<file path="config.mk">
export PLATFORM = ihp-sg13g2
export DESIGN_NAME = input_port_buffer
export DESIGN_NICKNAME = d
export VERILOG_FILES = /design/src/rtl/input_port_buffer.sv
export SDC_FILE = /design/constraint.sdc
export NUM_CORES = 1
export LEC_CHECK = 0
export BUFFER_PORTS_ARGS = -buffer_cell sg13g2_buf_4
export CAP_MARGIN = 40
export CORE_ASPECT_RATIO = 1.5
export CORE_MARGIN = 25
export CORE_UTILIZATION = 45
export CTS_CLUSTER_DIAMETER = 120
export DETAILED_ROUTE_END_ITERATION = 8
export GPL_TIMING_DRIVEN = 0
export HOLD_SLACK_MARGIN = 0.02
export PLACE_DENSITY = 0.69
export SLEW_MARGIN = 20
export SYNTH_ARGS = -nofsm -noshare
export SYNTH_HDL_FRONTEND = slang
export SYNTH_SLANG_ARGS = --single-unit
</file>
<file path="constraint.sdc">
create_clock -name clk -period 3.4 [get_ports clk]
set_input_delay 0 -clock clk [delete_from_list [all_inputs] [get_ports clk]]
set_output_delay 0 -clock clk [all_outputs]
set_load 0.1 [all_outputs]
</file>
<file path="src/rtl/input_port_buffer.sv">
// Per-input-port wormhole flit FIFO for a mesh router: routes the head flit, then
// streams the packet to the switch allocator. Optional macro: INPUT_BUFFER_OCCUPANCY_EN.
package input_port_buffer_pkg;
  typedef enum logic [2:0] {
    LOCAL = 3'd0,
    NORTH = 3'd1,
    SOUTH = 3'd2,
    EAST  = 3'd3,
    WEST  = 3'd4
  } inout_Port;
endpackage

module input_port_buffer
  import input_port_buffer_pkg::*;
#(
  parameter int FLIT_SIZE       = 32,
  parameter int BUFFER_SIZE     = 8,
  parameter int x_Des_Addr_Size = 4,
  parameter int y_Des_Addr_Size = 4
) (
  input  logic                       clk,
  input  logic                       rst,
  input  logic                       valid_In,
  input  logic [FLIT_SIZE-1:0]       flit_In,
  output logic                       ready_Out,
  output logic [x_Des_Addr_Size-1:0] x_Dest,
  output logic [y_Des_Addr_Size-1:0] y_Dest,
  input  inout_Port                  port_In,
  output logic                       sa_Request,
  output inout_Port                  sa_Port,
  input  logic                       sa_Grant,
  output logic [FLIT_SIZE-1:0]       flit_Out,
  output logic                       valid_Out,
  output logic                       drop_Out
`ifdef INPUT_BUFFER_OCCUPANCY_EN
  ,
  output logic [$clog2(BUFFER_SIZE):0] occupancy
`endif
);

  localparam int AW = $clog2(BUFFER_SIZE);
  localparam int CW = AW + 1;

  typedef enum logic [1:0] {IDLE, ROUTE, ACTIVE} state_t;

  logic [FLIT_SIZE-1:0] mem [BUFFER_SIZE];
  logic [AW-1:0]        wr_ptr, rd_ptr;
  logic [CW-1:0]        count;
  state_t               state;
  inout_Port            route_q;

  logic                 empty, full, push, pop;
  logic                 drop_pop, grant_pop;
  logic [FLIT_SIZE-1:0] head;
  logic [1:0]           head_type;
  logic                 head_is_start, head_is_end;

  assign empty     = (count == '0);
  assign full      = (count == CW'(BUFFER_SIZE));
  assign head      = mem[rd_ptr];
  assign head_type = head[FLIT_SIZE-1 -: 2];
  // HEAD=00 and HEADTAIL=11 open a packet; TAIL=10 and HEADTAIL=11 close one.
  assign head_is_start = (head_type[1] == head_type[0]);
  assign head_is_end   = head_type[1];

  assign ready_Out = !rst && !full;
  assign push      = valid_In && ready_Out;

  assign drop_pop   = (state == IDLE) && !empty && !head_is_start;
  assign sa_Request = (state == ACTIVE) && !empty;
  assign grant_pop  = sa_Request && sa_Grant;
  assign pop        = drop_pop || grant_pop;

  assign valid_Out = grant_pop;
  assign drop_Out  = drop_pop;
  assign sa_Port   = route_q;
  // Stale slot contents are masked so an empty buffer presents all-zero outputs.
  assign flit_Out  = empty ? '0 : head;
  assign x_Dest    = empty ? '0 : head[x_Des_Addr_Size-1:0];
  assign y_Dest    = empty ? '0 : head[x_Des_Addr_Size+y_Des_Addr_Size-1:x_Des_Addr_Size];

  always_ff @(posedge clk) begin
    if (push) mem[wr_ptr] <= flit_In;
  end

  always_ff @(posedge clk or posedge rst) begin
    if (rst) begin
      wr_ptr <= '0;
      rd_ptr <= '0;
      count  <= '0;
    end else begin
      if (push) wr_ptr <= wr_ptr + 1'b1;
      if (pop)  rd_ptr <= rd_ptr + 1'b1;
      case ({push, pop})
        2'b10:   count <= count + 1'b1;
        2'b01:   count <= count - 1'b1;
        default: count <= count;
      endcase
    end
  end

  always_ff @(posedge clk or posedge rst) begin
    if (rst) begin
      state   <= IDLE;
      route_q <= LOCAL;
    end else begin
      case (state)
        IDLE:   if (!empty && head_is_start) state <= ROUTE;
        ROUTE: begin
          route_q <= port_In;
          state   <= ACTIVE;
        end
        // An empty buffer mid-packet just holds here with the route kept.
        ACTIVE: if (grant_pop && head_is_end) state <= IDLE;
        default: state <= IDLE;
      endcase
    end
  end

`ifdef INPUT_BUFFER_OCCUPANCY_EN
  assign occupancy = count;
`endif

endmodule
</file>
==> flow_metrics.env, run 1 <==
export IMPL_slew_viol_final=0
export IMPL_cts_max_level=3
export IMPL_post_cts_setup_buffers=0
export IMPL_wirelength_um=43500
export IMPL_first_pass_iters=4
export IMPL_first_iter_violations=313
export IMPL_critical_path_cell_chain="buf_8 > buf_16 > buf_1 > buf_1 > buf_1 > mux4_1 > nand2_1 > a21oi_1 > buf_4"
export IMPL_ctsLongestPathBuffers=3
export IMPL_diodes=0
export IMPL_wl_metal3_um=18000
export IMPL_avgSynthCellArea_um2=27.2
export IMPL_synthFlopType="dfrbpq_1"
export IMPL_wl_metal2_um=25000
export IMPL_path_class="reg2out"
export IMPL_drc=0
export IMPL_drv_fanout=0
export IMPL_viasPerCell=5.80
export IMPL_synth_cell_types=34
export IMPL_cts_inserted_buffers=43
export IMPL_max_clock_freq_mhz=417
export IMPL_synth_area_leader_cell="dfrbpq_1"
export IMPL_grt_overflow=0
export IMPL_io_pins=86
export IMPL_start_kind="register"
export IMPL_grt_pass1_vias=8184
export IMPL_end_kind="output port"
export IMPL_yosysWarnings=1
export IMPL_dr_total_vias=7493
export IMPL_antenna_left=0
export IMPL_outcome="finished clean"
export IMPL_worstPathRequired_ns=3.40
export IMPL_die_area_um2=76900
export IMPL_max_slew_worst_pin_slew_ns=0.539
export IMPL_nets=1326
export IMPL_synth_common_cells="dfrbpq_1, mux2_1, buf_1, mux4_1"
export IMPL_grt_setup_unrepaired="false"
export IMPL_antenna_found_initial=0
export IMPL_layout_drive_gt1_share=0.118
export IMPL_die_x_um=235
export IMPL_cp_common_cell="buf_1"
export IMPL_rows=72
export IMPL_holdCritPathClass="in2reg"
export IMPL_fin_tns_setup_ns=0
export IMPL_n_tap_cell=0
export IMPL_hold_viol=0
export IMPL_dr_wl_metal4_um=549
export IMPL_synthMuxAreaShare=0.312
export IMPL_gr_usage_all_layers=0.0754
export IMPL_grt_max_degree=9
export IMPL_grt_pass1_wl_um=64500
export IMPL_slowest_stage="buf_1"
export IMPL_core_area_um2=50200
export IMPL_path_clk_slew_ns=0.03
export IMPL_worstPathArrival_ns=2.40
export IMPL_cts_tree="done"
export IMPL_max_stage_delay_ns=0.46
export IMPL_slew_headroom=0.785
export IMPL_synth_compound_area_frac=0.0142
export IMPL_gp_congestion=0.505
export IMPL_period_needed_ns=2.40
export IMPL_synth_comb_area_leader="multiplexers"
export IMPL_die_h_um=327
export IMPL_synthSimpleGateAreaFrac=0.0372
export IMPL_netlist_area_um2=23100
export IMPL_start_util=0.460
export IMPL_setup_violations_final=0
export IMPL_final_cell_count_no_fill=1292
export IMPL_dp_cells=1206
export IMPL_synth_most_common_cell="dfrbpq_1"
export IMPL_postCtsResizedCells=0
export IMPL_cts_sinks=271
export IMPL_insertion_delay_ns=0.31
export IMPL_path_max_fanout=8
export IMPL_yosysSeqAreaShare=0.576
export IMPL_root_buffer="buf_8"
export IMPL_post_dp_hpwl_um=32200
export IMPL_syn_inst=847
export IMPL_yosys_register_bits=271
export IMPL_netlist_top_cells_area="dfrbpq_1, mux2_1, mux4_1"
export IMPL_synth_top_cell_area_share=0.576
export IMPL_synthToLayoutAreaGrowth_pct=24.3
export IMPL_synth_xor_area_frac=0.00818
export IMPL_cap_viol_max_count=0
export IMPL_port_buffers=53
export IMPL_cts_hold_buf=36
export IMPL_post_route_period_util=0.706
export IMPL_skew_ns=0.00649
export IMPL_routedWlPerCell_um=33.7
per-layer routing:
layer   track usage  part of all wire  vias to the layer above
Metal3        0.113              0.41                       72
Metal4      0.00107             0.013                        2
Metal1            -                 -                     3960
Metal2        0.196              0.57                     3459
Metal5            0          0.000069                        -
per-stage QoR:
stage / hold slack [ns] / setup slack (ns) / util / cell area, um^2
final: 0.0742 / 1.00 / 0.572 / 28700
after global routing: 0.0625 / 0.810 / 0.572 / 28700
after CTS: 0.0493 / 0.905 / 0.572 / 28700
after detailed placement: 0.200 / 1.26 / 0.519 / 26100
after global placement: 0.200 / 1.64 / 0.512 / 25700
after floorplan: 0.123 / 1.30 / - / 24900
path summary, 6_finish.rpt:
path	depth (start not counted)	endpoint	slack, ns	from
worst min register to register	1	mem[2][15]$_DFFE_PP_	0.31	mem[2][15]$_DFFE_PP_
max in group asynchronous	3	rd_ptr[2]$_DFFE_PP0P_	3.21	rst
min in group asynchronous	3	sa_Port[1]$_DFFE_PP0P_	0.14	rst
worst min-delay path	5	wr_ptr[1]$_DFFE_PP0P_	0.07	valid_In
worst max-delay path	9	flit_Out[8]	1.00	rd_ptr[0]$_DFFE_PP0P_
worst max register to register	12	mem[6][8]$_DFFE_PP_	1.29	count[0]$_DFFE_PP0P_
cells in the final DEF, fill, tap and decap left out, types with 2 or more instances in the layout:
master,instances
xnor2_1,9
buf_2,10
nor2_1,4
xor2_1,4
dlygate4sd3_1,36
mux2_1,257
a21oi_1,31
nor2b_1,3
or3_1,2
buf_4,61
mux4_1,64
buf_1,115
inv_1,5
nor2_2,4
nand3b_1,2
dfrbpq_1,271
and2_1,4
nand3_1,3
tiehi,256
buf_16,43
buf_8,25
nand2_1,33
mux2_2,5
a22oi_1,2
nand2b_1,33
critical path, delay by kind of cell (launching register included):
| family | cells | cell delay (ns) |
|---|---|---|
| AO/OA/AOI/OAI | 1 | 0.18 |
| multiplexers | 1 | 0.29 |
| flip-flops | 1 | 0.18 |
| buffers and inverters | 6 | 1.37 |
| AND/OR/NAND/NOR | 1 | 0.06 |
sequential cells by signal, indices dropped and copies added, names as in the netlist:
register,cells
rd_ptr,3
wr_ptr,3
count,4
state,2
sa_Port,3
mem,256
cell type report:
cell class / count / area (um^2)
plain buffers: 101 / 1180
clock buffers: 49 / 2030
clock inverters: 1 / 5.44
fillers: 2467 / 21500
inverters: 4 / 21.8
multi-input cells: 470 / 8570
flip-flops and latches: 271 / 13300
tie cells: 256 / 1860
repair buffers: 140 / 1730
kinds of logic after synthesis:
group | after synthesis
AOI/OAI and AO/OA | 35
xor gates and xnor gates | 13
buffers and inverters | 105
DFF | 271
muxes | 326
other | 1
and+or+nand+nor | 96
Power of run 1 is left out: the tool's default activity adds up to more than one toggle a clock period on the data nets, which glitch-free logic cannot reach.
==> inputs of run 2 (changes only) <==
- PLACE_DENSITY: 0.69 -> 0.72
- clock period: 3.4 -> 2 ns (I/O delays scaled with it)
==> run 2 against run 1 <==
Effect of this change:
- critical path depth increased by 2
- via count grew 0.36%
- clock skew increased by 0.0029 ns
- global-route usage is 0.23 points higher
- largest cell class unchanged
- worst hold slack improved by 0.0043 ns
- sequential cell count unchanged
- first-iteration DRC count shrank 15%
- core utilization up 0.32 points
- highest routed layer is now Metal4
- design area is 0.56% higher
==> flow_metrics.env, run 2 (synthesis gave the netlist of run 1 again) <==
export IMPL_crit_family="buffers and inverters"
export IMPL_worst_hold_path_num_cells=5
export IMPL_slew_viol_final=0
export IMPL_worstPathRequired_ns=2.19
export IMPL_r2r_start="count[0]$_DFFE_PP0P_"
export IMPL_path_max_fanout=8
export IMPL_die_h_um=327
export IMPL_grt_overflow=0
export IMPL_end_kind="register"
export IMPL_r2r_slack_ns=0.1
export IMPL_nets=1328
export IMPL_io_pins=86
export IMPL_max_slew_worst_pin_slew_ns=0.425
export IMPL_max_stage_delay_ns=0.29
export IMPL_holdCritPathClass="in2reg"
export IMPL_n_tap_cell=0
export IMPL_grt_busiest_layer="Metal2"
export IMPL_slew_headroom=0.831
export IMPL_ctsLongestPathBuffers=3
export IMPL_insertion_delay_ns=0.31
export IMPL_worst_hold_slack_ns=0.0784
export IMPL_gr_usage_all_layers=0.0777
export IMPL_root_buffer="buf_8"
export IMPL_worstPathBufferInverterCount=5
export IMPL_path_class="reg2reg"
export IMPL_skew_ns=0.00942
export IMPL_grt_max_degree=9
export IMPL_rows=72
export IMPL_largest_reg_flops=256
export IMPL_cts_tree="done"
export IMPL_worstHoldStart="valid_In"
export IMPL_routedWlPerCell_um=34.9
export IMPL_core_area_um2=50200
export IMPL_synthToLayoutAreaGrowth_pct=25.0
export IMPL_post_dp_hpwl_um=33700
export IMPL_grt_pass1_vias=8278
export IMPL_start_util=0.460
export IMPL_fin_area_um2=28800
export IMPL_drc=0
export IMPL_startpoint="count[0]$_DFFE_PP0P_"
export IMPL_critical_path_cell_chain="buf_16 > nor3_2 > a21oi_2 > and2_2 > buf_8 > buf_16 > nand3b_1 > nor2_2 > buf_8 > buf_1 > mux2_1"
export IMPL_port_buffers=53
export IMPL_whs_endpoint="wr_ptr[1]$_DFFE_PP0P_"
export IMPL_first_iter_violations=267
export IMPL_slowest_stage="buf_1"
export IMPL_place_area_um2=26100
export IMPL_die_x_um=235
export IMPL_wirelength_um=45200
export IMPL_cts_max_level=3
export IMPL_first_pass_iters=4
export IMPL_layout_drive_gt1_share=0.139
export IMPL_period_needed_ns=1.90
export IMPL_n_fill_cell=2461
export IMPL_final_cell_mix="dfrbpq_1, mux2_1, tiehi, buf_1, buf_4"
export IMPL_timing_rr_end="mem[6][8]$_DFFE_PP_"
export IMPL_post_route_period_util=0.951
export IMPL_max_clock_freq_mhz=526
export IMPL_rr_worst_depth=11
export IMPL_grt_util_metal2=0.207
export IMPL_start_kind="register"
export IMPL_gp_congestion=0.505
export IMPL_grt_pass1_wl_um=66200
export IMPL_setup_violations_final=0
export IMPL_regArea_um2=13300
export IMPL_cts_sinks=271
export IMPL_diodes=0
export IMPL_dr_total_vias=7520
export IMPL_die_area_um2=76900
export IMPL_use_metal3=0.112
export IMPL_path_clk_slew_ns=0.03
export IMPL_top_register="mem"
export IMPL_cts_inserted_buffers=43
export IMPL_viasPerCell=5.81
export IMPL_hold_viol=0
export IMPL_outcome="finished clean"
export IMPL_antenna_left=0
export IMPL_cap_viol_max_count=0
export IMPL_largest_registers="mem (256), count (4)"
export IMPL_drv_fanout=0
export IMPL_antenna_found_initial=0
export IMPL_worstPathArrival_ns=2.09
export IMPL_final_common_cell="dfrbpq_1"
export IMPL_use_metal4=0.00107
export IMPL_multiInputGateArea_um2=8590
run 2: metal layers:
| metal | up-vias | routed length [um] |
|---|---|---|
| Metal3 | 102 | 18200 |
| Metal1 | 3951 | - |
| Metal5 | - | 0 |
| Metal4 | 0 | 834 |
| Metal2 | 3467 | 26200 |
run 2: what timing repair did:
| action | in CTS | in global routing |
|---|---|---|
| setup endpoints to repair | 31 | 50 |
| hold endpoints to repair | 258 | 0 |
| hold buffers | 36 | 0 |
| pin swaps | 0 | 1 |
| setup buffers | 0 | 2 |
| gates resized for setup | 20 | 15 |
| gates cloned | 0 | 0 |
run 2: how the worst max path moves through the flow:
stage               cells past startpoint                   end  slack (ns)
floorplan                               7             x_Dest[1]       -0.10
global placement                        7          flit_Out[19]        0.30
detailed placement                      9          flit_Out[15]       -0.16
CTS                                     9           flit_Out[9]        0.01
global route                           10  mem[3][30]$_DFFE_PP_      -0.006
finish                                 11   mem[6][8]$_DFFE_PP_         0.1
run 2: metrics by stage:
step,setup TNS (ns),utilization,instances,worst slack [ns]
after floorplan,-0.625,-,1102,-0.104
after global placement,0,0.512,1155,0.298
after detailed placement,-0.658,0.520,1206,-0.161
after CTS,0,0.573,1292,0.0116
after global routing,-0.0257,0.575,1294,-0.00551
final,0,0.575,1294,0.0971
run 2: tightest hold or removal path, delay by kind of cell:
kind	cells	cell delay [ns]
xor gates and xnor gates	1	0.06
and+or+nand+nor	2	0.15
buffers and inverters	2	0.14
run 2: cell type report:
type                    count  area share
clock inverters             1    0.000189
tie cells                 256      0.0644
flip-flops and latches    271       0.460
repair buffers            142      0.0646
plain buffers             101      0.0414
clock buffers              49      0.0703
inverters                   4    0.000755
multi-input cells         470       0.298
Power of run 2 is left out for the same reason.
==> inputs of run 3 (changes only) <==
- PLACE_DENSITY: 0.72 -> 0.69
- clock period: 2 -> 1.97 ns (I/O delays scaled with it)
==> run 3 against run 2 <==
Effect of this change:
- setup slack better by 0.048 ns
- sequential share of layout area fell by 0.067 points
- via count is 0.23% lower
- die area unchanged
- critical path depth is 2 lower
- final cell count grew 0.23%
- clock skew shrank 0.0027 ns
- largest cell class unchanged
==> flow_metrics.env, run 3 (synthesis gave the netlist of run 1 again) <==
export IMPL_outcome="finished clean"
export IMPL_insertion_delay_ns=0.31
export IMPL_drc=0
export IMPL_start_util=0.460
export IMPL_final_cell_count_no_fill=1297
export IMPL_grt_max_degree=9
export IMPL_antenna_left=0
export IMPL_final_cell_mix="dfrbpq_1, mux2_1, tiehi, buf_1, buf_4"
export IMPL_largest_reg_flops=256
export IMPL_top_register="mem"
export IMPL_worstPathArrival_ns=1.82
export IMPL_start_kind="register"
export IMPL_ctsLongestPathBuffers=3
export IMPL_die_area_um2=76900
export IMPL_nets=1331
export IMPL_max_slew_worst_pin_slew_ns=0.399
export IMPL_rows=72
export IMPL_dr_total_vias=7503
export IMPL_fin_tns_setup_ns=0
export IMPL_cts_max_level=3
export IMPL_port_buffers=53
export IMPL_path_max_fanout=8
export IMPL_slowest_stage="buf_4"
export IMPL_worstPathRequired_ns=1.97
export IMPL_antenna_found_initial=0
export IMPL_n_tap_cell=0
export IMPL_critical_path_cell_chain="buf_8 > buf_16 > buf_2 > buf_2 > buf_4 > mux4_1 > nand2b_1 > a21oi_1 > buf_4"
export IMPL_path_clk_slew_ns=0.02
export IMPL_grt_pass1_vias=8299
export IMPL_cap_viol_max_count=0
export IMPL_slew_viol_final=0
export IMPL_worst_hold_slack_ns=0.0947
export IMPL_cts_inserted_buffers=43
export IMPL_diodes=0
export IMPL_wirelength_um=44400
export IMPL_post_route_period_util=0.926
export IMPL_first_iter_violations=331
export IMPL_period_needed_ns=1.82
export IMPL_die_x_um=235
export IMPL_max_stage_delay_ns=0.21
export IMPL_dp_cells=1206
export IMPL_final_core_util=0.576
export IMPL_grt_overflow=0
export IMPL_setup_violations_final=0
export IMPL_final_common_cell="dfrbpq_1"
export IMPL_viasPerCell=5.78
export IMPL_layout_drive_gt1_share=0.143
export IMPL_grt_pass1_wl_um=65600
export IMPL_skew_ns=0.00673
export IMPL_max_clock_freq_mhz=548
export IMPL_holdCritPathClass="in2reg"
export IMPL_cts_sinks=271
export IMPL_drv_fanout=0
export IMPL_synthToLayoutAreaGrowth_pct=25.2
export IMPL_core_area_um2=50200
export IMPL_slew_headroom=0.841
export IMPL_routedWlPerCell_um=34.2
export IMPL_io_pins=86
export IMPL_cts_tree="done"
export IMPL_largest_registers="mem (256), count (4)"
export IMPL_hold_viol=0
export IMPL_post_dp_hpwl_um=32800
export IMPL_first_pass_iters=4
export IMPL_gr_usage_all_layers=0.0769
export IMPL_root_buffer="buf_8"
export IMPL_die_h_um=327
export IMPL_gp_congestion=0.509
export IMPL_end_kind="output port"
export IMPL_path_class="reg2out"
==> run 3: per-stage QoR <==
stage                     setup slack (ns)  instance area, um^2
after floorplan                     -0.134                24900
after global placement               0.277                25700
after detailed placement            -0.155                26100
after CTS                           0.0164                28800
after global routing             -0.000383                28900
final                                0.145                28900
==> run 3: worst paths after layout <==
path,startpoint,endpoint,slack [ns],cells past startpoint
setup / recovery,rd_ptr[0]$_DFFE_PP0P_,flit_Out[13],0.15,9
hold / removal,valid_In,wr_ptr[1]$_DFFE_PP0P_,0.09,5
setup reg to reg,count[0]$_DFFE_PP0P_,mem[4][10]$_DFFE_PP_,0.20,11
hold reg to reg,mem[3][26]$_DFFE_PP_,mem[3][26]$_DFFE_PP_,0.31,1
max in group asynchronous,rst,count[0]$_DFFE_PP0P_,1.52,4
min in group asynchronous,rst,rd_ptr[2]$_DFFE_PP0P_,0.17,3
==> run 3: layer usage <==
| layer | wire [um] | vias up | track usage | share of wire |
|---|---|---|---|---|
| Metal1 | - | 3960 | - | - |
| Metal2 | 24300 | 3463 | 0.193 | 0.55 |
| Metal4 | 986 | 2 | 0.00208 | 0.022 |
| Metal3 | 19100 | 78 | 0.120 | 0.43 |
| Metal5 | 4 | - | 0 | 0.000090 |
==> run 3: area by class of cell <==
type / count / area [um^2]
Buffer: 101 / 1200
Sequential cell: 271 / 13300
Inverter: 4 / 21.8
Fill cell: 2423 / 21300
Multi-Input combinational cell: 470 / 8590
Clock buffer: 49 / 2030
Clock inverter: 1 / 5.44
Timing Repair Buffer: 145 / 1900
Tie cell: 256 / 1860
==> run 3: worst max-delay path: cells and delay by family, from the launching register on <==
kind,cells,cell delay (ns)
compound gates,1,0.12
buf+inv,6,0.93
flops,1,0.18
mux,1,0.19
simple gates,1,0.08
==> run 3: what timing repair did <==
item / 4_1_cts / 5_1_grt
hold buffers: 36 / 0
pin swaps: 0 / 1
endpoints found under the hold margin: 258 / 0
resized for setup: 21 / 22
endpoints found under the setup margin: 31 / 109
setup buffers: 0 / 5
gates cloned: 0 / 0
Power of run 3 is left out for the same reason.
